Note: the PDK is modified. The flow below ran on ASAP7 with modified .lib files, in which the cells' delays, pin capacitances and power were randomly rescaled. The results are therefore not those of the original ASAP7. The other PDK files (.lef, .gds, wire RC) are unchanged.

[src/rtl/pisca_decoder_if.sv]
// Signal bundle between the LED chaser pattern source and the pisca_decoder.
// The slave side is the decoder. The master side drives samples and observes the classification.
interface pisca_decoder_if;
  logic [7:0] pattern_in;
  logic [2:0] pos;
  logic       valid;
  logic       dir;
  logic       frozen;
  logic       restart_evt;
  logic [7:0] lap_count;
  logic       error;
  logic       error_sticky;
  logic [7:0] SEG;

  modport master (
    output pattern_in,
    input  pos, valid, dir, frozen, restart_evt, lap_count, error, error_sticky, SEG
  );

  modport slave (
    input  pattern_in,
    output pos, valid, dir, frozen, restart_evt, lap_count, error, error_sticky, SEG
  );
endinterface

[src/rtl/pisca_decoder.sv]
// Classifies each LED chaser sample against the previous one (one-cycle latency).
// Reports position, direction, freeze, restarts, errors, completed laps and a 7-segment digit.
module pisca_decoder (
  input  logic           clk_2,
  input  logic           reset,
  pisca_decoder_if.slave bus
);

  typedef enum logic [1:0] {S_IDLE, S_RUN, S_GAP, S_ERR} state_t;

  state_t     r_state, w_state_nxt;
  logic [7:0] r_prev;
  logic [2:0] r_pos, w_pos_nxt;
  logic       r_valid, w_valid_nxt;
  logic       r_dir, w_dir_nxt;
  logic       r_frozen, w_frozen_nxt;
  logic       r_restart, w_restart_nxt;
  logic [7:0] r_lap, w_lap_nxt;
  logic       r_error, w_error_nxt;
  logic       r_sticky;
  logic [7:0] r_seg, w_seg_nxt;

  logic [7:0] w_c;
  logic [2:0] w_c_idx;
  logic       w_onehot, w_same, w_right, w_left, w_gap_ok, w_end_in;

  function automatic logic [2:0] f_index(input logic [7:0] v);
    f_index = 3'd0;
    for (int i = 0; i < 8; i++)
      if (v[i]) f_index = 3'(i);
  endfunction

  function automatic logic [6:0] f_digit(input logic [2:0] d);
    case (d)
      3'd0:    f_digit = 7'h3F;
      3'd1:    f_digit = 7'h06;
      3'd2:    f_digit = 7'h5B;
      3'd3:    f_digit = 7'h4F;
      3'd4:    f_digit = 7'h66;
      3'd5:    f_digit = 7'h6D;
      3'd6:    f_digit = 7'h7D;
      default: f_digit = 7'h07;
    endcase
  endfunction

  // The guards on the shifts stop 0x01>>1 and 0x80<<1 from matching an all-dark sample.
  assign w_c      = bus.pattern_in;
  assign w_c_idx  = f_index(w_c);
  assign w_onehot = (w_c != 8'h00) && ((w_c & (w_c - 8'd1)) == 8'h00);
  assign w_same   = (w_c == r_prev);
  assign w_right  = (r_prev != 8'h01) && (w_c == (r_prev >> 1));
  assign w_left   = (r_prev != 8'h80) && (w_c == (r_prev << 1));
  assign w_gap_ok = (w_c == 8'h00) && ((r_prev == 8'h01) || (r_prev == 8'h80));
  assign w_end_in = (w_c == 8'h80) || (w_c == 8'h01);

  // NOTE: registers use non-blocking assignments so every flop samples pre-edge values.
  always_ff @(posedge clk_2) begin
    if (reset) begin
      r_state   <= S_IDLE;
      r_prev    <= 8'h00;
      r_pos     <= 3'd0;
      r_valid   <= 1'b0;
      r_dir     <= 1'b0;
      r_frozen  <= 1'b0;
      r_restart <= 1'b0;
      r_lap     <= 8'h00;
      r_error   <= 1'b0;
      r_sticky  <= 1'b0;
      r_seg     <= 8'h40;
    end else begin
      r_state   <= w_state_nxt;
      r_prev    <= w_c;
      r_pos     <= w_pos_nxt;
      r_valid   <= w_valid_nxt;
      r_dir     <= w_dir_nxt;
      r_frozen  <= w_frozen_nxt;
      r_restart <= w_restart_nxt;
      r_lap     <= w_lap_nxt;
      r_error   <= w_error_nxt;
      r_sticky  <= r_sticky | w_error_nxt;
      r_seg     <= w_seg_nxt;
    end
  end

  // NOTE: every combinational output gets a default first, so no path can infer a latch.
  always_comb begin
    w_state_nxt = r_state;
    case (r_state)
      S_IDLE, S_ERR: begin
        if (w_onehot)             w_state_nxt = S_RUN;
        else if (w_c != 8'h00)    w_state_nxt = S_ERR;
      end
      S_RUN: begin
        if (w_same || w_right || w_left) w_state_nxt = S_RUN;
        else if (w_gap_ok)               w_state_nxt = S_GAP;
        else if (w_end_in)               w_state_nxt = S_RUN;
        else                             w_state_nxt = S_ERR;
      end
      S_GAP: begin
        if (w_end_in)             w_state_nxt = S_RUN;
        else if (w_c != 8'h00)    w_state_nxt = S_ERR;
      end
      default:                    w_state_nxt = S_IDLE;
    endcase
  end

  always_comb begin
    w_pos_nxt     = r_pos;
    w_valid_nxt   = 1'b0;
    w_dir_nxt     = r_dir;
    w_frozen_nxt  = 1'b0;
    w_restart_nxt = 1'b0;
    w_lap_nxt     = r_lap;
    w_error_nxt   = 1'b0;
    case (r_state)
      S_IDLE, S_ERR: begin
        if (w_onehot) begin
          w_valid_nxt = 1'b1;
          w_pos_nxt   = w_c_idx;
        end else if (w_c != 8'h00) begin
          w_error_nxt = 1'b1;
        end
      end
      S_RUN: begin
        if (w_same) begin
          w_valid_nxt  = 1'b1;
          w_frozen_nxt = 1'b1;
          w_pos_nxt    = w_c_idx;
        end else if (w_right || w_left) begin
          w_valid_nxt = 1'b1;
          w_pos_nxt   = w_c_idx;
          w_dir_nxt   = w_left;
        end else if (w_gap_ok) begin
          w_valid_nxt = 1'b0;
        end else if (w_end_in) begin
          w_valid_nxt   = 1'b1;
          w_pos_nxt     = w_c_idx;
          w_restart_nxt = 1'b1;
          w_dir_nxt     = (w_c == 8'h01);
        end else begin
          w_error_nxt = 1'b1;
        end
      end
      S_GAP: begin
        if (w_end_in) begin
          w_valid_nxt = 1'b1;
          w_pos_nxt   = w_c_idx;
          w_dir_nxt   = (w_c == 8'h01);
          w_lap_nxt   = r_lap + 8'd1;
        end else if (w_c != 8'h00) begin
          w_error_nxt = 1'b1;
        end
      end
      default: w_valid_nxt = 1'b0;
    endcase

    if (w_valid_nxt)                w_seg_nxt = {w_frozen_nxt, f_digit(w_pos_nxt)};
    else if (w_state_nxt == S_ERR)  w_seg_nxt = {w_frozen_nxt, 7'h79};
    else                            w_seg_nxt = {w_frozen_nxt, 7'h40};
  end

  assign bus.pos          = r_pos;
  assign bus.valid        = r_valid;
  assign bus.dir          = r_dir;
  assign bus.frozen       = r_frozen;
  assign bus.restart_evt  = r_restart;
  assign bus.lap_count    = r_lap;
  assign bus.error        = r_error;
  assign bus.error_sticky = r_sticky;
  assign bus.SEG          = r_seg;

endmodule

[src/flat_wrapper.sv]
// flat-port wrapper written by rule: the top's interface ports become plain ports
module pisca_decoder_flat 
  (clk_2, reset, bus_pattern_in, bus_pos, bus_valid, bus_dir, bus_frozen, bus_restart_evt, bus_lap_count, bus_error, bus_error_sticky, bus_SEG);
  pisca_decoder_if bus_i ();
  input  logic clk_2;
  input  logic reset;
  input wire logic [$bits(bus_i.pattern_in)-1:0] bus_pattern_in;
  output wire logic [$bits(bus_i.pos)-1:0] bus_pos;
  output wire logic [$bits(bus_i.valid)-1:0] bus_valid;
  output wire logic [$bits(bus_i.dir)-1:0] bus_dir;
  output wire logic [$bits(bus_i.frozen)-1:0] bus_frozen;
  output wire logic [$bits(bus_i.restart_evt)-1:0] bus_restart_evt;
  output wire logic [$bits(bus_i.lap_count)-1:0] bus_lap_count;
  output wire logic [$bits(bus_i.error)-1:0] bus_error;
  output wire logic [$bits(bus_i.error_sticky)-1:0] bus_error_sticky;
  output wire logic [$bits(bus_i.SEG)-1:0] bus_SEG;
  assign bus_i.pattern_in = bus_pattern_in;
  assign bus_pos = bus_i.pos;
  assign bus_valid = bus_i.valid;
  assign bus_dir = bus_i.dir;
  assign bus_frozen = bus_i.frozen;
  assign bus_restart_evt = bus_i.restart_evt;
  assign bus_lap_count = bus_i.lap_count;
  assign bus_error = bus_i.error;
  assign bus_error_sticky = bus_i.error_sticky;
  assign bus_SEG = bus_i.SEG;
  pisca_decoder u_core (.clk_2(clk_2), .reset(reset), .bus(bus_i));
endmodule
[config.mk]
export PLATFORM = asap7
export DESIGN_NAME = pisca_decoder_flat
export DESIGN_NICKNAME = d
export VERILOG_FILES = /design/src/rtl/pisca_decoder_if.sv /design/src/rtl/pisca_decoder.sv /design/src/flat_wrapper.sv
export SDC_FILE = /design/constraint.sdc
export NUM_CORES = 1
export LEC_CHECK = 0
export BUFFER_PORTS_ARGS = -buffer_cell BUFx2_ASAP7_75t_R
export CORE_MARGIN = 1
export CORE_UTILIZATION = 40
export CORNER = WC
export DETAILED_ROUTE_END_ITERATION = 7
export PLACE_DENSITY = 0.6
export REMOVE_ABC_BUFFERS = 1
export SETUP_SLACK_MARGIN = 5.0
export SKIP_LAST_GASP = 1
export SYNTH_ARGS = -nofsm -noshare
export SYNTH_HDL_FRONTEND = slang
export SYNTH_SLANG_ARGS = --single-unit
export WC_NLDM_LIB_FILES = /design/modified/asap7sc7p5t_AO_RVT_SS_nldm_211120.lib /design/modified/asap7sc7p5t_INVBUF_RVT_SS_nldm_220122.lib /design/modified/asap7sc7p5t_OA_RVT_SS_nldm_211120.lib /design/modified/asap7sc7p5t_SIMPLE_RVT_SS_nldm_211120.lib /design/modified/asap7sc7p5t_SEQ_RVT_SS_nldm_220123.lib
[constraint.sdc]
# times in ps, capacitances in fF
create_clock -name clk_2 -period 455 [get_ports clk_2]
set_input_delay 45.5 -clock clk_2 [delete_from_list [all_inputs] [get_ports clk_2]]
set_output_delay 45.5 -clock clk_2 [all_outputs]
set_load 0.5 [all_outputs]
[asap7_excerpts/config.mk]
# From asap7/config.mk (excerpt)
# A value set with ?= is a default, which the design's own settings replace.
export DONT_USE_CELLS          = *x1p*_ASAP7* *xp*_ASAP7*
export DONT_USE_CELLS          += SDF* ICG*
export IO_PLACER_H             ?= M4
export IO_PLACER_V             ?= M5
export PLACE_DENSITY ?= 0.60
export MIN_ROUTING_LAYER       ?= M2
export MIN_CLK_ROUTING_LAYER   ?= M4
export MAX_ROUTING_LAYER       ?= M7
[asap7_excerpts/tech.lef]
# From asap7/lef/asap7_tech_1x_201209.lef (excerpt)
LAYER M1
  TYPE ROUTING ;
  DIRECTION VERTICAL ;
  PITCH 0.036 ;
  WIDTH 0.018 ;
END M1
LAYER M2
  TYPE ROUTING ;
  DIRECTION HORIZONTAL ;
  WIDTH 0.018 ;
  PITCH 0.045 0.036 ;
END M2
LAYER M3
  TYPE ROUTING ;
  DIRECTION VERTICAL ;
  PITCH 0.036 ;
  WIDTH 0.018 ;
END M3
LAYER M4
  TYPE ROUTING ;
  DIRECTION HORIZONTAL ;
  PITCH 0.048 ;
  WIDTH 0.024 ;
END M4
LAYER M5
  TYPE ROUTING ;
  DIRECTION VERTICAL ;
  PITCH 0.048 ;
  WIDTH 0.024 ;
END M5
LAYER M6
  TYPE ROUTING ;
  DIRECTION HORIZONTAL ;
  PITCH 0.064 ;
  WIDTH 0.032 ;
END M6
LAYER M7
  TYPE ROUTING ;
  DIRECTION VERTICAL ;
  PITCH 0.064 ;
  WIDTH 0.032 ;
  TYPE ROUTING ;
  DIRECTION VERTICAL ;
END M7
# From asap7/lef/asap7sc7p5t_28_R_1x_220121a.lef (excerpt)
SITE asap7sc7p5t
  CLASS CORE ;
  SIZE 0.054 BY 0.270 ;
END asap7sc7p5t
[asap7_excerpts/setRC.tcl]
# From asap7/setRC.tcl (excerpt)
# kohm/um and fF/um, for estimates until the routed wires are extracted.
set_layer_rc -layer M2 -resistance 4.62311E-02 -capacitance 1.84542E-01
set_layer_rc -layer M3 -resistance 3.63251E-02 -capacitance 1.53955E-01
set_layer_rc -layer M4 -resistance 2.03083E-02 -capacitance 1.89434E-01
set_layer_rc -layer M5 -resistance 1.93005E-02 -capacitance 1.71593E-01
set_layer_rc -layer M6 -resistance 1.18619E-02 -capacitance 1.76146E-01
set_layer_rc -layer M7 -resistance 1.25311E-02 -capacitance 1.47030E-01
set_wire_rc -signal -resistance 3.23151E-02 -capacitance 1.73323E-01
set_wire_rc -clock -resistance 5.13971E-02 -capacitance 1.44549E-01
[asap7_excerpts/modified/cells.lib]
/* modified .lib: these are not the original PDK's values */
/* An excerpt, not the whole library; the values are the modified ones that the flow read. It holds,
   for a selection of cell families, the type with the most instances after synthesis of run 1. It
   also covers part of the worst setup path after synthesis of run 1. Some of that path's arcs have
   their delay table, with only the index points near the path's slews and loads. Where several
   tables fit an arc's edges, the slowest sets its delay; tables that set no delay on this path are
   left out. Further tables are examples, with their first few index points only. All files have the
   units and conditions of the first. Other cells, attributes and tables are omitted. */
/* /design/modified/asap7sc7p5t_AO_RVT_SS_nldm_211120.lib (modified) */
library (asap7sc7p5t_AO_RVT_SS_nldm_211120) {
  delay_model : table_lookup;
  capacitive_load_unit (1,ff);
  leakage_power_unit : "1pW";
  time_unit : "1ps";
  voltage_unit : "1V";
  nom_voltage : 0.63;
  lu_table_template (delay_template_7x7_x1) {
    variable_1 : input_net_transition;
    variable_2 : total_output_net_capacitance;
  }
  cell (AO21x1_ASAP7_75t_R) {
    area : 0.08748;
    leakage_power () {
      value : 1084.99;
    }
    pin (Y) {
      direction : output;
      function : "(A1 * A2) + (B)";
      max_capacitance : 46.08;
      timing () {
        related_pin : "A1";
        timing_sense : positive_unate;
        timing_type : combinational;
        cell_rise (delay_template_7x7_x1) {
          index_1 ("5, 10");
          index_2 ("0.72, 1.44, 2.88");
          values ( \
            "15.2088, 18.4452, 24.4078", \
            "15.9871, 19.2254, 25.1871" \
          );
        }
      }
    }
    pin (A1) {
      direction : input;
      capacitance : 0.643132;
    }
    pin (A2) {
      direction : input;
      capacitance : 0.660315;
    }
    pin (B) {
      direction : input;
      capacitance : 0.661426;
    }
  }
}
/* /design/modified/asap7sc7p5t_INVBUF_RVT_SS_nldm_220122.lib (modified) */
library (asap7sc7p5t_INVBUF_RVT_SS_nldm_211120) {
  lu_table_template (delay_template_7x7_x1) {
    variable_1 : input_net_transition;
    variable_2 : total_output_net_capacitance;
  }
  power_lut_template (power_template_7x7_x1) {
    variable_1 : input_transition_time;
    variable_2 : total_output_net_capacitance;
  }
  cell (BUFx2_ASAP7_75t_R) {
    area : 0.0729;
    leakage_power () {
      value : 1414.43;
    }
    pin (Y) {
      direction : output;
      function : "A";
      max_capacitance : 92.16;
    }
    pin (A) {
      direction : input;
      capacitance : 0.69897;
    }
  }
  cell (BUFx3_ASAP7_75t_R) {
    area : 0.08748;
    pin (Y) {
      direction : output;
      function : "A";
      max_capacitance : 92.16;
      timing () {
        related_pin : "A";
        timing_sense : positive_unate;
        timing_type : combinational;
        cell_fall (delay_template_7x7_x1) {
          index_1 ("5, 10, 20");
          index_2 ("5.76, 11.52, 23.04");
          values ( \
            "31.8205, 41.1921, 58.9961", \
            "33.3313, 42.7241, 60.5277", \
            "36.7826, 46.1832, 64.0007" \
          );
        }
      }
    }
    pin (A) {
      direction : input;
      capacitance : 0.811036;
    }
  }
  cell (INVx1_ASAP7_75t_R) {
    area : 0.04374;
    leakage_power () {
      value : 487.939;
    }
    pin (Y) {
      direction : output;
      function : "!A";
      max_capacitance : 46.08;
      timing () {
        related_pin : "A";
        timing_sense : negative_unate;
        timing_type : combinational;
        cell_rise (delay_template_7x7_x1) {
          index_1 ("5, 10, 20");
          index_2 ("0.72, 1.44, 2.88");
          values ( \
            "8.54499, 12.576, 20.5357", \
            "10.0667, 14.1256, 22.0943", \
            "13.0806, 17.2248, 25.2114" \
          );
        }
      }
      internal_power () {
        related_pin : "A";
        rise_power (power_template_7x7_x1) {
          index_1 ("5, 10");
          index_2 ("0.72, 1.44");
          values ( \
            "0.0651973, 0.0662038", \
            "0.0633336, 0.0647682" \
          );
        }
      }
    }
    pin (A) {
      direction : input;
      capacitance : 0.659793;
    }
  }
}
/* /design/modified/asap7sc7p5t_OA_RVT_SS_nldm_211120.lib (modified) */
library (asap7sc7p5t_OA_RVT_SS_nldm_211120) {
  lu_table_template (delay_template_7x7_x1) {
    variable_1 : input_net_transition;
    variable_2 : total_output_net_capacitance;
  }
  cell (OA21x2_ASAP7_75t_R) {
    area : 0.10206;
    leakage_power () {
      value : 1572.28;
    }
    pin (Y) {
      direction : output;
      function : "(A1 * B) + (A2 * B)";
      max_capacitance : 92.16;
      timing () {
        related_pin : "A1";
        timing_sense : positive_unate;
        timing_type : combinational;
        cell_rise (delay_template_7x7_x1) {
          index_1 ("5, 10, 20");
          index_2 ("1.44, 2.88");
          values ( \
            "19.6282, 23.3997", \
            "20.6235, 24.4001", \
            "22.8675, 26.6261" \
          );
        }
      }
    }
    pin (A1) {
      direction : input;
      capacitance : 0.605346;
    }
    pin (A2) {
      direction : input;
      capacitance : 0.64065;
    }
    pin (B) {
      direction : input;
      capacitance : 0.627297;
    }
  }
}
/* /design/modified/asap7sc7p5t_SIMPLE_RVT_SS_nldm_211120.lib (modified) */
library (asap7sc7p5t_SIMPLE_RVT_SS_nldm_211120) {
  lu_table_template (delay_template_7x7_x1) {
    variable_1 : input_net_transition;
    variable_2 : total_output_net_capacitance;
  }
  power_lut_template (power_template_7x7_x1) {
    variable_1 : input_transition_time;
    variable_2 : total_output_net_capacitance;
  }
  cell (AND2x2_ASAP7_75t_R) {
    area : 0.08748;
    leakage_power () {
      value : 1445.41;
    }
    pin (Y) {
      direction : output;
      function : "(A * B)";
      max_capacitance : 92.16;
      timing () {
        related_pin : "A";
        timing_sense : positive_unate;
        timing_type : combinational;
        cell_rise (delay_template_7x7_x1) {
          index_1 ("5, 10, 20");
          index_2 ("1.44, 2.88, 5.76");
          values ( \
            "23.7985, 28.5704, 36.9751", \
            "24.9978, 29.7673, 38.1779", \
            "27.201, 31.9556, 40.3636" \
          );
        }
      }
    }
    pin (A) {
      direction : input;
      capacitance : 0.644394;
    }
    pin (B) {
      direction : input;
      capacitance : 0.706159;
    }
  }
  cell (MAJx2_ASAP7_75t_R) {
    area : 0.13122;
    leakage_power () {
      value : 1022.45;
    }
    pin (Y) {
      direction : output;
      function : "(A * B) + (A * C) + (B * C)";
      max_capacitance : 92.16;
      timing () {
        related_pin : "A";
        timing_sense : positive_unate;
        timing_type : combinational;
        cell_rise (delay_template_7x7_x1) {
          index_1 ("5, 10");
          index_2 ("1.44, 2.88");
          values ( \
            "25.6851, 30.4556", \
            "26.9207, 31.6779" \
          );
        }
      }
    }
    pin (A) {
      direction : input;
      capacitance : 0.583674;
    }
    pin (B) {
      direction : input;
      capacitance : 1.09854;
    }
    pin (C) {
      direction : input;
      capacitance : 0.926752;
    }
  }
  cell (NAND2x1_ASAP7_75t_R) {
    area : 0.08748;
    leakage_power () {
      value : 530.348;
    }
    pin (Y) {
      direction : output;
      function : "(!A) + (!B)";
      max_capacitance : 46.08;
      timing () {
        related_pin : "A";
        timing_sense : negative_unate;
        timing_type : combinational;
        cell_rise (delay_template_7x7_x1) {
          index_1 ("5, 10");
          index_2 ("0.72, 1.44");
          values ( \
            "11.6241, 15.3099", \
            "12.9009, 16.6184" \
          );
        }
      }
    }
    pin (A) {
      direction : input;
      capacitance : 1.06363;
    }
    pin (B) {
      direction : input;
      capacitance : 1.06311;
    }
  }
  cell (NOR2x2_ASAP7_75t_R) {
    area : 0.1458;
    pin (Y) {
      direction : output;
      function : "(!A * !B)";
      max_capacitance : 92.16;
      timing () {
        related_pin : "B";
        timing_sense : negative_unate;
        timing_type : combinational;
        cell_rise (delay_template_7x7_x1) {
          index_1 ("5, 10, 20");
          index_2 ("1.44, 2.88");
          values ( \
            "7.77792, 10.7762", \
            "8.67737, 11.7084", \
            "10.5072, 13.5326" \
          );
        }
      }
    }
    pin (A) {
      direction : input;
      capacitance : 2.28076;
    }
    pin (B) {
      direction : input;
      capacitance : 2.4283;
    }
  }
  cell (NOR3x1_ASAP7_75t_R) {
    area : 0.16038;
    leakage_power () {
      value : 1180.19;
    }
    pin (Y) {
      direction : output;
      function : "(!A * !B * !C)";
      max_capacitance : 46.08;
    }
    pin (A) {
      direction : input;
      capacitance : 1.55818;
    }
    pin (B) {
      direction : input;
      capacitance : 1.51042;
    }
    pin (C) {
      direction : input;
      capacitance : 1.45357;
    }
  }
  cell (OR3x1_ASAP7_75t_R) {
    area : 0.08748;
    leakage_power () {
      value : 492.713;
    }
    pin (Y) {
      direction : output;
      function : "(A) + (B) + (C)";
      max_capacitance : 46.08;
    }
    pin (A) {
      direction : input;
      capacitance : 0.785326;
    }
    pin (B) {
      direction : input;
      capacitance : 0.730591;
    }
    pin (C) {
      direction : input;
      capacitance : 0.731336;
    }
  }
  cell (OR5x1_ASAP7_75t_R) {
    area : 0.11664;
    pin (Y) {
      direction : output;
      function : "(A) + (B) + (C) + (D) + (E)";
      max_capacitance : 46.08;
      timing () {
        related_pin : "D";
        timing_sense : positive_unate;
        timing_type : combinational;
        cell_fall (delay_template_7x7_x1) {
          index_1 ("20, 40, 80");
          index_2 ("1.44, 2.88, 5.76, 11.52");
          values ( \
            "59.7799, 68.172, 81.7163, 104.921", \
            "62.2445, 70.6307, 84.1838, 107.365", \
            "66.502, 74.8626, 88.4048, 111.629" \
          );
        }
      }
    }
    pin (A) {
      direction : input;
      capacitance : 0.690773;
    }
    pin (B) {
      direction : input;
      capacitance : 0.621677;
    }
    pin (C) {
      direction : input;
      capacitance : 0.619467;
    }
    pin (D) {
      direction : input;
      capacitance : 0.621298;
    }
    pin (E) {
      direction : input;
      capacitance : 0.674488;
    }
  }
  cell (XNOR2x1_ASAP7_75t_R) {
    area : 0.17496;
    pin (Y) {
      direction : output;
      function : "(A * B) + (!A * !B)";
      max_capacitance : 46.08;
      timing () {
        related_pin : "B";
        timing_sense : positive_unate;
        timing_type : combinational;
        when : "A";
        cell_fall (delay_template_7x7_x1) {
          index_1 ("5, 10, 20, 40");
          index_2 ("0.72, 1.44, 2.88");
          values ( \
            "14.0821, 16.1491, 19.9045", \
            "15.0633, 17.1293, 20.8864", \
            "17.0549, 19.1231, 22.8738", \
            "20.7217, 22.7707, 26.5223" \
          );
        }
      }
    }
    pin (A) {
      direction : input;
      capacitance : 1.78317;
    }
    pin (B) {
      direction : input;
      capacitance : 1.79446;
    }
  }
  cell (XOR2x2_ASAP7_75t_R) {
    area : 0.16038;
    leakage_power () {
      value : 2304.07;
    }
    pin (Y) {
      direction : output;
      function : "(A * !B) + (!A * B)";
      max_capacitance : 92.16;
      internal_power () {
        related_pin : "B";
        when : "!A";
        rise_power (power_template_7x7_x1) {
          index_1 ("5, 10");
          index_2 ("1.44, 2.88, 5.76");
          values ( \
            "0.100184, 0.103248, 0.106692", \
            "0.0995686, 0.102509, 0.105981" \
          );
        }
      }
    }
    pin (A) {
      direction : input;
      capacitance : 1.08449;
    }
    pin (B) {
      direction : input;
      capacitance : 1.15348;
    }
  }
}
/* /design/modified/asap7sc7p5t_SEQ_RVT_SS_nldm_220123.lib (modified) */
library (asap7sc7p5t_SEQ_RVT_SS_nldm_220123) {
  lu_table_template (delay_template_7x7) {
    variable_1 : input_net_transition;
    variable_2 : total_output_net_capacitance;
  }
  power_lut_template (passive_power_template_7x1) {
    variable_1 : input_transition_time;
  }
  cell (DFFHQNx1_ASAP7_75t_R) {
    area : 0.2916;
    leakage_power () {
      value : 2266.73;
    }
    pin (QN) {
      direction : output;
      function : "IQN";
      max_capacitance : 46.08;
      timing () {
        related_pin : "CLK";
        timing_sense : non_unate;
        timing_type : rising_edge;
        cell_rise (delay_template_7x7) {
          index_1 ("5, 10, 20");
          index_2 ("0.72, 1.44");
          values ( \
            "57.1816, 63.5238", \
            "58.6814, 65.0193", \
            "61.736, 68.0698" \
          );
        }
      }
    }
    pin (CLK) {
      direction : input;
      capacitance : 0.589562;
      internal_power () {
        when : "(!D * !QN)";
        fall_power (passive_power_template_7x1) {
          index_1 ("5, 10, 20");
          values ( \
            "0.261755, 0.260535, 0.258159" \
          );
        }
      }
    }
    pin (D) {
      direction : input;
      capacitance : 0.692638;
    }
    ff (IQN,IQNN) {
      clocked_on : "CLK";
      next_state : "!D";
    }
  }
}
Results with the modified .lib:
# Word-level counts from Yosys, hierarchy flattened
# Index checks and enable logic that the tools add are counted.
word_totals:
  ff_bits: 35
  elab_cells: 100
op_classes:
  n_eq_ne: 21
  n_mux: 44
  n_reduce_logical: 19
  bitwise_logic: 3
  add_sub_neg: 2
ops:
  columns: ["cell", "count"]
  rows:
  - ["case mux 7 bit (7 select lines)", 1]
  - ["two-way mux 3 bit", 11]
  - ["two-way mux 1 bit", 19]
  - ["equality test 8 x 1 -> 1 bit, second input constant", 2]
  - ["equality test 8 bit", 2]
  - ["equality test 8 bit, second input constant", 2]
  - ["logical NOT 8 bit", 2]
  - ["two-way mux 2 bit", 6]
  - ["equality test 3 bit, second input constant", 3]
  - ["case mux 3 bit (3 select lines)", 1]
  - ["adder 8 x 1 -> 8 bit, second input constant", 1]
  - ["AND 8 bit", 1]
  - ["equality test 8 x 7 -> 1 bit", 1]
  - ["!= test 8 x 1 -> 1 bit, second input constant", 1]
  - ["!= test 8 bit, second input constant", 1]
  - ["nonzero test 8 bit", 1]
  - ["subtractor 8 x 1 -> 8 bit, second input constant", 1]
  - ["two-way mux 7 bit", 1]
  - ["equality test 2 bit, second input constant", 3]
  - ["equality test 3 x 2 -> 1 bit, second input constant", 2]
  - ["two-way mux 6 bit", 1]
  - ["case mux 1 bit (3 select lines)", 2]
  - ["case mux 2 bit (3 select lines)", 1]
  - ["logical OR 1 bit", 5]
  - ["15 further kinds", 18]

# Depth between registers and ports, before layout
# Gate-level depths: netlist of run 1.
logic_depth:
  depth_word: 15
  mapped_depth: 8
  depth_no_buf: 7

# Worst setup path before layout of run 1
# OpenSTA, ideal clock, no wires.
synth_path:
  path_kind: "input to register"
  startpoint: "input bus_pattern_in[6]"
  endpoint: "register u_core.r_lap[7] (netlist: u_core.bus.lap_count[7])"
  stages: 8
  slack_ps: 45.4
  arrival_ps: 386.5
  path_cell_list: "BUFx3 OR3x1 OR5x1 OR5x1 OR3x1 OR2x2 XNOR2x1 NOR2x2"
synth_between:
  elab_chain_len: 3
  elab_cells_between_ends: 4
synth_rtl:
  columns: ["item", "line_no", "text"]
  rows:
  - ["start, declared", "flat_wrapper.sv:7", "input wire logic [$bits(bus_i.pattern_in)-1:0] bus_pattern_in;"]
  - ["equality test 8 bit or equality test 8 x 1 -> 1 bit (tied branches)", "pisca_decoder.sv:54", "assign w_end_in = (w_c == 8'h80) || (w_c == 8'h01);"]
  - ["logical OR 1 bit (*)", "pisca_decoder.sv:54", null]
  - ["AND reduction 2 bit (no source line) (*)", null, null]
  - ["end signal, assigned", "pisca_decoder.sv:78", "r_lap <= w_lap_nxt;"]
  - ["end, declared", "pisca_decoder.sv:18", "logic [7:0] r_lap, w_lap_nxt;"]
# Mark *: on every way between the ends. The rest lies on a longest branch, timed or not.
# A chain may end at the register's enable or synchronous reset.

# Final worst setup path of run 1
layout_path:
  startpoint: "register u_core.r_prev[6]"
  endpoint: "register u_core.r_seg[5] (netlist: u_core.bus.SEG[5])"
layout_between:
  elab_chain_len: 10
  elab_cells_between_ends: 36
layout_rtl:
  columns: ["item", "line_no", "text"]
  rows:
  - ["start, declared", "pisca_decoder.sv:12", "logic [7:0] r_prev;"]
  - ["start signal, assigned", "pisca_decoder.sv:72", "r_prev <= w_c;"]
  - ["equality test 8 x 1 -> 1 bit or equality test 8 bit (tied branches)", "pisca_decoder.sv:53", "assign w_gap_ok = (w_c == 8'h00) && ((r_prev == 8'h01) || (r_prev == 8'h80));"]
  - ["logical OR 1 bit", "pisca_decoder.sv:53", null]
  - ["logical AND 1 bit", "pisca_decoder.sv:53", null]
  - ["two-way mux 3 bit", "pisca_decoder.sv:133", "end else if (w_gap_ok) begin"]
  - ["two-way mux 3 bit", "pisca_decoder.sv:129", "end else if (w_right || w_left) begin"]
  - ["two-way mux 3 bit", "pisca_decoder.sv:125", "if (w_same) begin"]
  - ["case mux 3 bit (3 select lines)", "pisca_decoder.sv:115", "case (r_state)"]
  - ["equality test 3 bit, or another cell as far along", "pisca_decoder.sv:34", "case (d)"]
  - ["case mux 7 bit (7 select lines)", "pisca_decoder.sv:34", null]
  - ["two-way mux 7 bit (*)", "pisca_decoder.sv:157", "if (w_valid_nxt) w_seg_nxt = {w_frozen_nxt, f_digit(w_pos_nxt)};"]
  - ["end signal, assigned", "pisca_decoder.sv:81", "r_seg <= w_seg_nxt;"]
  - ["end, declared", "pisca_decoder.sv:21", "logic [7:0] r_seg, w_seg_nxt;"]
# Marks and branches as above.

# Cells and area after synthesis of run 1, for the excerpt's cell types
synth_cell_usage:
  columns: ["lib_cell", "count", "total_area_um2"]
  rows:
  - ["INVx1", 40, 1.750]
  - ["DFFHQNx1", 34, 9.914]
  - ["XOR2x2", 21, 3.368]
  - ["AND2x2", 20, 1.750]
  - ["NAND2x1", 15, 1.312]
  - ["OR3x1", 12, 1.050]
  - ["BUFx2", 9, 0.656]
  - ["OA21x2", 8, 0.816]
  - ["AO21x1", 7, 0.612]
  - ["OR5x1", 5, 0.583]
  - ["NOR3x1", 4, 0.642]
  - ["BUFx3", 2, 0.175]
  - ["XNOR2x1", 1, 0.175]
  - ["NOR2x2", 1, 0.146]
  - ["MAJx2", 1, 0.131]
  - ["types not in the excerpt (25)", 73, 9.258]
  - ["total", 253, 32.338]

# Cell delays on the worst setup path before layout of run 1
# OpenSTA, ideal clock, no wires.
synth_path_start:
  path_kind: "input to register"
  input_arrival_ps: 45.5
synth_arcs:
  columns: ["lib_cell", "pins", "edge_in_out", "input_transition_ps", "load_fF", "arc_delay_ps"]
  rows:
  - ["BUFx3", "A to Y", "fall to fall", 0.0, 9.06, 35.7]
  - ["OR3x1", "C to Y", "fall to fall", 34.7, 3.48, 50.1]
  - ["OR5x1", "D to Y", "fall to fall", 34.1, 3.16, 71.2]
  - ["OR5x1", "E to Y", "fall to fall", 38.7, 3.47, 74.0]
  - ["OR3x1", "C to Y", "fall to fall", 41.0, 2.48, 46.6]
  - ["OR2x2", "B to Y", "fall to fall", 27.2, 2.51, 33.7]
  - ["XNOR2x1", "B to Y", "fall to fall", 17.4, 2.43, 21.2]
  - ["NOR2x2", "B to Y", "fall to rise", 18.4, 0.69, 8.7]
synth_path_end:
  arrival_ps: 386.5
  t_required_ps: 431.9
  slack_ps: 45.4

Results with the modified .lib:
==> results of run 1 <==
[synth_stat cells (4+ instances only)]
cell type  number  share of area [%]
BUFx2           9                2.0
OR2x2           4                1.1
NOR3x1          4                2.0
INVx1          40                5.4
OAI21x1         6                2.2
NAND2x1        15                4.1
DFFHQNx1       34                 31
OA21x2          8                2.5
AO21x1          7                1.9
OR4x1           4                1.3
XOR2x2         21                 10
AND4x1         10                3.2
XNOR2x2         5                2.5
OR3x1          12                3.2
NOR2x1          4                1.1
OR5x1           5                1.8
AND3x1          9                2.4
AND2x2         20                5.4
[layer usage]
metal  up-vias  routed length, um  share of wire [%]  GRT usage [%]
M3          89                266                 48           11.7
M5           0                 12                2.2           1.51
M1         938                  -                  -              -
M6           0                  0                  0              0
M7           -                  0                  0              0
M2        1193                238                 43           13.2
M4          20                 38                6.8           1.85
[placed cells by master (no fill, tap or decap), types with 2 or more instances in the layout]
cell type / netlist / routed
INVx1: 40 / 41
OR3x1: 12 / 12
BUFx2: 9 / 53
XOR2x2: 21 / 21
OR4x1: 4 / 4
AOI21x1: 3 / 3
AND4x1: 10 / 10
DFFHQNx1: 34 / 34
OA211x2: 3 / 3
NOR3x1: 4 / 4
NOR2x1: 4 / 4
OR2x2: 4 / 4
OAI21x1: 6 / 6
AO21x1: 7 / 7
XNOR2x2: 5 / 5
OA22x2: 2 / 2
NAND2x1: 15 / 15
AND2x2: 20 / 20
AO31x2: 2 / 2
OA21x2: 8 / 8
AO32x1: 3 / 3
OA31x2: 2 / 2
AO211x2: 3 / 3
AOI211x1: 2 / 2
AND3x1: 9 / 9
BUFx3: 2 / 2
OR5x1: 5 / 5
[worst max-delay path: cells and delay by family (launching register included)]
family / cells / cell delay (ps)
compound gates: 4 / 144
flops: 1 / 104
simple gates: 3 / 154
[power groups by stage]
stage	logic [mW]	registers (mW)	clock network, mW
after floorplan	0.0196	0.0457	0
after global placement	0.0288	0.0452	0
after detailed placement	0.0289	0.0452	0
after CTS	0.0291	0.0436	0.0409
after global routing	0.0304	0.0438	0.0432
final	0.0289	0.0435	0.0401
[flip-flops by register name (all words and copies together), names as in the netlist]
| name | flops |
|---|---|
| u_core.bus.lap_count | 8 |
| u_core.bus.error_sticky | 1 |
| u_core.bus.valid | 1 |
| u_core.bus.error | 1 |
| u_core.bus.SEG | 8 |
| u_core.r_prev | 8 |
| u_core.bus.pos | 3 |
| u_core.r_state | 2 |
| u_core.bus.restart_evt | 1 |
| u_core.bus.dir | 1 |
[logic make-up after synthesis]
group / Yosys count / share of synthesized area [%]
fa+ha+maj: 1 / 0.406
compound gates: 46 / 19.3
buf+inv: 54 / 9.24
simple gates: 91 / 27.0
xor+xnor: 27 / 13.4
flops: 34 / 30.7
[through the flow]
stage / instance area (um^2) / util (%) / power, mW
floorplan: 31.1 / - / 0.0653
global placement: 36.6 / 45.9 / 0.0740
detailed placement: 36.6 / 45.9 / 0.0741
CTS: 37.4 / 46.8 / 0.114
global route: 37.4 / 46.8 / 0.117
finish: 37.4 / 46.8 / 0.113
[layout make-up]
type / count / area share (%)
clock inverters: 2 / 0.312
well taps: 66 / 5.15
repair buffers: 50 / 9.84
inverters: 40 / 4.68
flip-flops and latches: 34 / 26.5
clock buffers: 6 / 1.44
multi-input cells: 165 / 52.0
[worst min-delay path by stage]
stage                     depth (start not counted)                                    to  slack [ps]
after global placement                            1          u_core.bus.pos[0]$_SDFF_PP0_          73
after global routing                              2           u_core.r_prev[0]$_SDFF_PP0_           1
final                                             2           u_core.r_prev[0]$_SDFF_PP0_           6
after detailed placement                          1          u_core.bus.pos[0]$_SDFF_PP0_          73
after CTS                                         2           u_core.r_prev[0]$_SDFF_PP0_           6
after floorplan                                   1  u_core.bus.lap_count[7]$_SDFFE_PP0P_          38
==> impl_metrics.csv, run 1 <==
group,metric,value,unit
synthesis,synthFlopType,"DFFHQNx1",
synthesis,yosysWarningCount,1,
power_and_ir_drop,clock_power_share,35.6,%
flow_run,drv_cap,0,
critical_path,r2r_start,"u_core.r_prev[6]$_SDFF_PP0_",
critical_path,reg2reg_depth,7,
sta,rsz0062_at_grt,"false",
floorplan,pin_count,35,
status,status,"complete, no violations",
clock_tree,postCtsHoldBufs,1,
sta,hold_violations,0,
sta,finalSetupViolations,0,
sta,fin_skew,10.4,ps
power_and_ir_drop,irDropWorstVdd,0.921,mV
power_and_ir_drop,powerDensity,3010,mW/mm^2
critical_path,crit_chain,"NAND2x1 > OR5x1 > AO33x2 > OAI21x1 > AND3x1 > AO221x1 > AO211x2",
synthesis,synth_area_per_cell,0.128,um^2
global_routing,grt_max_degree,14,
clock_tree,cts_root_buf,"BUFx2",
critical_path,critPathLaunchType,"register",
global_routing,grt_pass1_vias,2098,
critical_path,r2r_setup_slack,31,ps
route,ant_nets,0,
floorplan,dieArea,121,um^2
hold_path,hold_path_class,"in2reg",
final_layout,multi_input_area,19.4,um^2
global_routing,grt_first_pass_wirelength,933,um
critical_path,crit_arrival,488,ps
critical_path,crit_type,"reg2reg",
synthesis,ys_types,40,
route,routedWlPerCell,1.53,um
sta,fin_crit_sh,93.2,%
critical_path,critPathCapture,"u_core.bus.SEG[5]$_SDFF_PP0_",
sta,timing.hold.ws,5.79,ps
sta,max-slew-margin-rel,54.2,%
power_and_ir_drop,p_leak,301,nW
synthesis,synth_area,32.3,um^2
clock_tree,numCtsBuffers,5,
critical_path,required,519,ps
clock_tree,h-tree-depth,2,
placement,place_inst,354,
floorplan,fp.dieH,11.0,um
critical_path,cpMaxStageDelayCell,"DFFHQNx1",
critical_path,crit_path_end_kind,"register",
final_layout,syn_to_final_growth,15.5,%
route,drcViolationCount,0,
placement,dp_hpwl,454,um
sta,max_freq,2360,MHz
final_layout,fillers,442,
power_and_ir_drop,p_sw,0.0488,mW
floorplan,die_w,11.0,um
synthesis,seq_area_frac_synth,30.7,%
final_layout,drive_gt1_share,44.8,%
hold_path,hp-start,"bus_pattern_in[0]",
placement,dp_worst_setup_slack,32.0,ps
route,viasPerCell,6.17,
clock_tree,clock_latency,82,ps
synthesis,ys_async_sr_fraction,0,%
clock_tree,postCtsSetupBuffers,0,
global_routing,grt_usage,5.83,%
clock_tree,cts_resized,0,
synthesis,synth-seq-cells,34,
floorplan,initial_core_util,40.5,%
sta,setup_slack,30.9,ps
critical_path,rr_endpoint,"u_core.bus.SEG[5]$_SDFF_PP0_",
power_and_ir_drop,pwr-share-seq,38.7,%
global_routing,overflow,0,
sta,fin_tns_setup,0,ps
final_layout,regArea,9.91,um^2
critical_path,path_max_fanout,5,
clock_tree,cts_buffer_depth,2,
clock_tree,path_clk_slew,60,ps
critical_path,crit_start,"u_core.r_prev[6]$_SDFF_PP0_",
placement,port_buffers,34,
synthesis,synth_cells,253,
placement,place_congestion,0.523,
final_layout,final_nets,306,
critical_path,max_stage_delay,104,ps
power_and_ir_drop,switching_share,43.4,%
floorplan,core,79.9,um^2
clock_tree,cts_sinks,34,
route,initialDrtViolationCount,16,
route,drt-pass1-iter-count,2,
clock_tree,cts_tree,"built",
route,finalWirelength,556,um
final_layout,instances_no_fill,363,
floorplan,core.rowCount,33,
sta,min_period,424,ps
sta,worst_slew_pin_slew,147,ps
power_and_ir_drop,pwr-share-comb,25.7,%
sta,drv_slew,0,
final_layout,insertedDiodeCount,0,
power_and_ir_drop,p_int,0.0634,mW
route,dr_total_vias,2240,
Power figures use the tool's default switching activity.
==> inputs of run 2 (changes only) <==
Settings changed: BUFFER_PORTS_ARGS -buffer_cell BUFx2_ASAP7_75t_R to -buffer_cell BUFx3_ASAP7_75t_R.
Results with the modified .lib:
==> run 2 against run 1 <==
Compared with the run above:
- largest cell class unchanged
- fmax grew 3.7%
- critical path depth is the same
- sequential power is essentially flat
- clock skew grew 0.59 ps
- worst hold slack gained 1.1 ps
- global-route usage grew 0.15 points
- total power shrank 0.33%
==> impl_metrics.csv, run 2 (synthesized netlist as in run 1, its figures left out) <==
group,metric,value,unit
sta,timing.hold.ws,6.91,ps
clock_tree,cts_tree,"built",
final_layout,regArea,9.91,um^2
final_layout,final_nets,304,
route,drcViolationCount,0,
floorplan,core,79.9,um^2
power_and_ir_drop,pwr-share-comb,26.6,%
clock_tree,numCtsBuffers,5,
flow_run,drv_cap,0,
sta,min_period,409,ps
sta,fin_skew,11.0,ps
route,m3_length,276,um
route,ant_nets,0,
clock_tree,path_clk_slew,60,ps
sta,fin_tns_setup,0,ps
power_and_ir_drop,clock_power_share,34.6,%
global_routing,grt_max_degree,18,
critical_path,path_max_fanout,5,
route,wl_m2,246,um
floorplan,initial_core_util,40.5,%
placement,dp_hpwl,450,um
sta,rsz0062_at_grt,"false",
power_and_ir_drop,p_sw,0.0508,mW
clock_tree,cts_buffer_depth,2,
power_and_ir_drop,pwr-share-seq,38.8,%
critical_path,required,520,ps
sta,hold_violations,0,
clock_tree,h-tree-depth,2,
power_and_ir_drop,switching_share,45.3,%
global_routing,grt_pass1_vias,2042,
hold_path,hold_path_class,"in2reg",
final_layout,syn_to_final_growth,16.4,%
route,m4_length,41,um
route,routedWlPerCell,1.60,um
power_and_ir_drop,p_int,0.0610,mW
global_routing,grt_first_pass_wirelength,946,um
route,drt-pass1-iter-count,2,
power_and_ir_drop,p_leak,318,nW
final_layout,multi_input_area,19.4,um^2
final_layout,final_common_cell,"INVx1",
clock_tree,cts_resized,0,
critical_path,crit_type,"reg2reg",
placement,place_congestion,0.523,
route,viasPerCell,6.21,
floorplan,die_w,11.0,um
sta,finalSetupViolations,0,
route,finalWirelength,579,um
critical_path,r2r_setup_slack,46,ps
clock_tree,cts_sinks,34,
placement,port_buffers,34,
sta,max_freq,2450,MHz
status,status,"complete, no violations",
power_and_ir_drop,power.total,0.112,mW
floorplan,core.rowCount,33,
floorplan,pin_count,35,
critical_path,crit_path_end_kind,"register",
critical_path,crit_arrival,474,ps
critical_path,critPathLaunchType,"register",
global_routing,overflow,0,
sta,max-slew-margin-rel,52.0,%
route,dr_total_vias,2243,
sta,worst_slew_pin_slew,154,ps
final_layout,drive_gt1_share,44.7,%
clock_tree,clock_latency,85,ps
floorplan,fp.dieH,11.0,um
final_layout,fillers,420,
power_and_ir_drop,powerDensity,2980,mW/mm^2
clock_tree,postCtsSetupBuffers,0,
sta,drv_slew,0,
global_routing,grt_usage,5.98,%
power_and_ir_drop,irDropWorstVdd,0.888,mV
floorplan,dieArea,121,um^2
final_layout,insertedDiodeCount,0,
route,initialDrtViolationCount,60,
final_layout,final_cell_mix,"INVx1 (40), BUFx3 (35), DFFHQNx1 (34), XOR2x2 (21), AND2x2 (20)",
sta,fin_crit_sh,89.9,%
clock_tree,cts_root_buf,"BUFx2",
run 2: cell count changes in the layout (fill, tap and decap cells not counted), sizes merged:
cell  delta
BUF      -3
INV      +1
run 2: power by group through the flow:
stage               Sequential (mW)  Clock (mW)  Combinational (mW)
finish                       0.0435      0.0389              0.0298
global placement             0.0451           0              0.0292
CTS                          0.0435      0.0404              0.0298
global route                 0.0437      0.0426              0.0313
floorplan                    0.0457           0              0.0196
detailed placement           0.0452           0              0.0292
run 2: area by class of cell:
class,instances,area share [%]
Clock buffer,5,0.969
Clock inverter,3,0.620
Timing Repair Buffer,48,10.7
Sequential cell,34,26.3
Multi-Input combinational cell,165,51.6
Inverter,40,4.65
Tap cell,66,5.11
run 2: final timing paths:
kind,cells past startpoint,to,from
setup / recovery,7,u_core.bus.SEG[6]$_SDFF_PP1_,u_core.r_prev[6]$_SDFF_PP0_
hold / removal,2,u_core.r_prev[6]$_SDFF_PP0_,bus_pattern_in[6]
setup reg to reg,7,u_core.bus.SEG[6]$_SDFF_PP1_,u_core.r_prev[6]$_SDFF_PP0_
hold reg to reg,2,u_core.bus.error_sticky$_SDFF_PP0_,u_core.bus.error_sticky$_SDFF_PP0_
run 2: metal layers:
layer | global-route usage (%) | part of all wire, % | vias to the layer above
M1 | - | - | 934
M2 | 13.8 | 42 | 1204
M3 | 11.7 | 48 | 86
M4 | 2.08 | 7.1 | 19
M5 | 1.61 | 2.4 | 0
M6 | 0 | 0 | 0
M7 | 0 | 0 | -
run 2: through the flow:
step	util [%]	setup WS, ps	cell area [um^2]	cells
finish	47.1	46.2	37.6	361
global route	47.1	35.5	37.6	361
CTS	47.0	46.6	37.6	360
detailed placement	45.7	43.7	36.5	346
global placement	45.7	46.2	36.5	346
floorplan	-	45.2	31.1	239
run 2: timing repair:
action / CTS / global route
endpoints found under the hold margin: 10 / 1
hold buffers: 6 / 1
setup endpoints to repair: 0 / 0
run 2: worst max-delay path, stage by stage, from the launching register on:
cell and delay [ps]:
DFFHQNx1 101, NAND2x1 31, OR5x1 62, AO33x2 47, OAI21x1 22, AND3x1 56
AO221x1 43, AO211x2 27
==> inputs of run 3 (changes only) <==
Settings changed: ABC_AREA set to 1.
Results with the modified .lib:
==> run 3 against run 2 <==
Compared with the run above:
- flip-flop and latch count did not move
- cell count rose by 7.8%
- worst hold slack improved by 0.16 ps
- first-iteration DRC count fell by 73%
- clock-buffer cell count rose by 1
- critical path type unchanged
- highest routed layer unchanged
==> impl_metrics.csv, run 3 <==
group,metric,value,unit
sta,rsz0062_at_grt,"false",
floorplan,core,80.8,um^2
power_and_ir_drop,power.total,0.111,mW
sta,hold_violations,0,
placement,dp_hpwl,440,um
critical_path,required,515,ps
final_layout,syn_to_final_growth,15.1,%
hold_path,hp-start,"bus_pattern_in[2]",
power_and_ir_drop,p_leak,323,nW
final_layout,drive_gt1_share,29.7,%
clock_tree,numCtsBuffers,5,
synthesis,yosysWarningCount,1,
critical_path,crit_start,"u_core.r_prev[7]$_SDFF_PP0_",
synthesis,synthFlopType,"DFFHQNx1",
synthesis,synth_commonest_cells,"NOR2x1 (54), INVx1 (51), DFFHQNx1 (34)",
global_routing,grt_max_degree,18,
global_routing,grt_pass1_vias,2080,
final_layout,insertedDiodeCount,0,
clock_tree,cts_tree,"built",
final_layout,fin_area,38.4,um^2
floorplan,pin_count,35,
synthesis,synth_cells,287,
hold_path,hold_path_depth,3,
clock_tree,cts_sinks,34,
floorplan,core.rowCount,33,
synthesis,ys_types,28,
global_routing,overflow,0,
sta,max-slew-margin-rel,54.6,%
route,drcViolationCount,0,
placement,place_area,37.6,um^2
route,initialDrtViolationCount,16,
final_layout,final_common_cell,"NOR2x1",
synthesis,ys_async_sr_fraction,0,%
sta,worst_slew_pin_slew,145,ps
placement,place_congestion,0.528,
flow_run,drv_cap,0,
placement,port_buffers,34,
floorplan,initial_core_util,41.3,%
critical_path,reg2reg_depth,14,
floorplan,die_w,11.1,um
synthesis,synth-seq-cells,34,
clock_tree,cts_root_buf,"BUFx2",
route,ant_nets,0,
hold_path,min_to,"u_core.r_prev[2]$_SDFF_PP0_",
power_and_ir_drop,irDropWorstVdd,0.868,mV
sta,drv_slew,0,
clock_tree,h-tree-depth,2,
critical_path,crit_type,"reg2reg",
synthesis,synth_area,33.3,um^2
route,drt-pass1-iter-count,2,
hold_path,hold_path_class,"in2reg",
route,finalWirelength,530,um
critical_path,rr_endpoint,"u_core.bus.SEG[5]$_SDFF_PP0_",
sta,max_freq,2450,MHz
floorplan,fp.dieH,11.1,um
critical_path,path_max_fanout,7,
route,routedWlPerCell,1.36,um
clock_tree,cts_resized,0,
floorplan,dieArea,124,um^2
synthesis,yosys.area.top_type,"DFFHQNx1",
final_layout,final_nets,334,
critical_path,crit_arrival,468,ps
critical_path,crit_chain,"INVx1 > NAND2x1 > NOR2x1 > NAND2x1 > NAND2x1 > OAI21x1 > NOR3x1 > OAI21x1 > INVx3 > NOR2x2 > INVx2 > NOR2x1 > AOI21x1 > OAI21x1",
sta,min_period,408,ps
route,viasPerCell,5.48,
final_layout,final_cell_mix,"NOR2x1 (54), INVx1 (51), BUFx3 (34), DFFHQNx1 (34), NAND2x1 (27)",
critical_path,r2r_setup_slack,47,ps
critical_path,crit_path_end_kind,"register",
route,dr_total_vias,2131,
critical_path,max_stage_delay,92,ps
critical_path,r2r_start,"u_core.r_prev[7]$_SDFF_PP0_",
synthesis,synth_area_per_cell,0.116,um^2
clock_tree,clock_latency,79,ps
clock_tree,cts_buffer_depth,2,
synthesis,synth.top_cell.area_share,29.7,%
sta,finalSetupViolations,0,
synthesis,synthTopCellsByArea,"DFFHQNx1 (30%), NOR2x1 (14%), XOR2x2 (7.2%)",
status,status,"complete, no violations",
sta,fin_skew,9.89,ps
global_routing,grt_usage,5.56,%
synthesis,seq_area_frac_synth,29.7,%
sta,fin_tns_setup,0,ps
power_and_ir_drop,powerDensity,2890,mW/mm^2
clock_tree,path_clk_slew,55,ps
synthesis,synth_most_common_cell,"NOR2x1",
critical_path,critPathLaunchType,"register",
global_routing,grt_first_pass_wirelength,895,um
sta,fin_crit_sh,89.6,%
critical_path,cpMaxStageDelayCell,"DFFHQNx1",
==> run 3: metrics by stage <==
stage          cells  worst slack, ps  hold slack [ps]  utilization [%]
6_report         389             47.1             7.07             47.5
5_1_grt          389             29.9             3.27             47.5
4_1_cts          388             47.8            0.623             47.4
3_5_place_dp     380             44.2             75.6             46.6
3_3_place_gp     380             49.8             75.8             46.6
2_1_floorplan    280             87.3             39.6                -
==> run 3: how the worst max path moves through the flow <==
stage | end | slack [ps] | cells past startpoint
2_1_floorplan | u_core.bus.SEG[5]$_SDFF_PP0_ | 87 | 13
3_3_place_gp | u_core.bus.SEG[3]$_SDFF_PP0_ | 50 | 14
3_5_place_dp | u_core.bus.SEG[3]$_SDFF_PP0_ | 44 | 14
4_1_cts | u_core.bus.SEG[5]$_SDFF_PP0_ | 48 | 14
5_1_grt | u_core.bus.SEG[5]$_SDFF_PP0_ | 30 | 14
6_report | u_core.bus.SEG[5]$_SDFF_PP0_ | 47 | 14
==> run 3: cell families (layout without fill, tap and decap cells) <==
kind of cell | Yosys count | after routing | share of synthesized area, %
flip-flops | 34 | 34 | 29.7
AO/OA/AOI/OAI | 56 | 56 | 18.1
AND/OR/NAND/NOR | 108 | 108 | 30.8
buffers and inverters | 65 | 101 | 9.84
XOR/XNOR | 24 | 24 | 11.5
==> run 3: layout make-up <==
class                      instances  area, um^2
inverter                          58        2.67
fill                             445        42.4
tap                               66        1.92
timing repair buffer              37        3.19
clock buffer                       6       0.539
sequential                        34        9.91
multi-input combinational        188        20.1
==> run 3: worst max-delay path, delay by kind of cell, from the launching register on <==
family	cells	cell delay, ps
DFF	1	92
and+or+nand+nor	7	134
AOI/OAI and AO/OA	4	84
buffers and inverters	3	76
==> run 3: per-layer routing <==
layer | routed length, um | part of all wire [%] | vias up | global-route usage [%]
M3 | 232 | 44 | 60 | 10.2
M2 | 251 | 47 | 1109 | 13.2
M6 | 0 | 0 | 0 | 0
M7 | 0 | 0 | - | 0
M5 | 17 | 3.2 | 0 | 1.73
M1 | - | - | 943 | -
M4 | 28 | 5.3 | 19 | 2.02
==> run 3: power by group <==
group	switching [mW]	internal, mW
Sequential	0.00240	0.0412
Combinational	0.0199	0.0107
Clock	0.0267	0.00980
Total	0.0490	0.0617
==> run 3: repair_timing <==
item                      in CTS  in global routing
hold buffers                   2                  1
setup buffers                  0                  0
hold endpoints to repair       2                  1
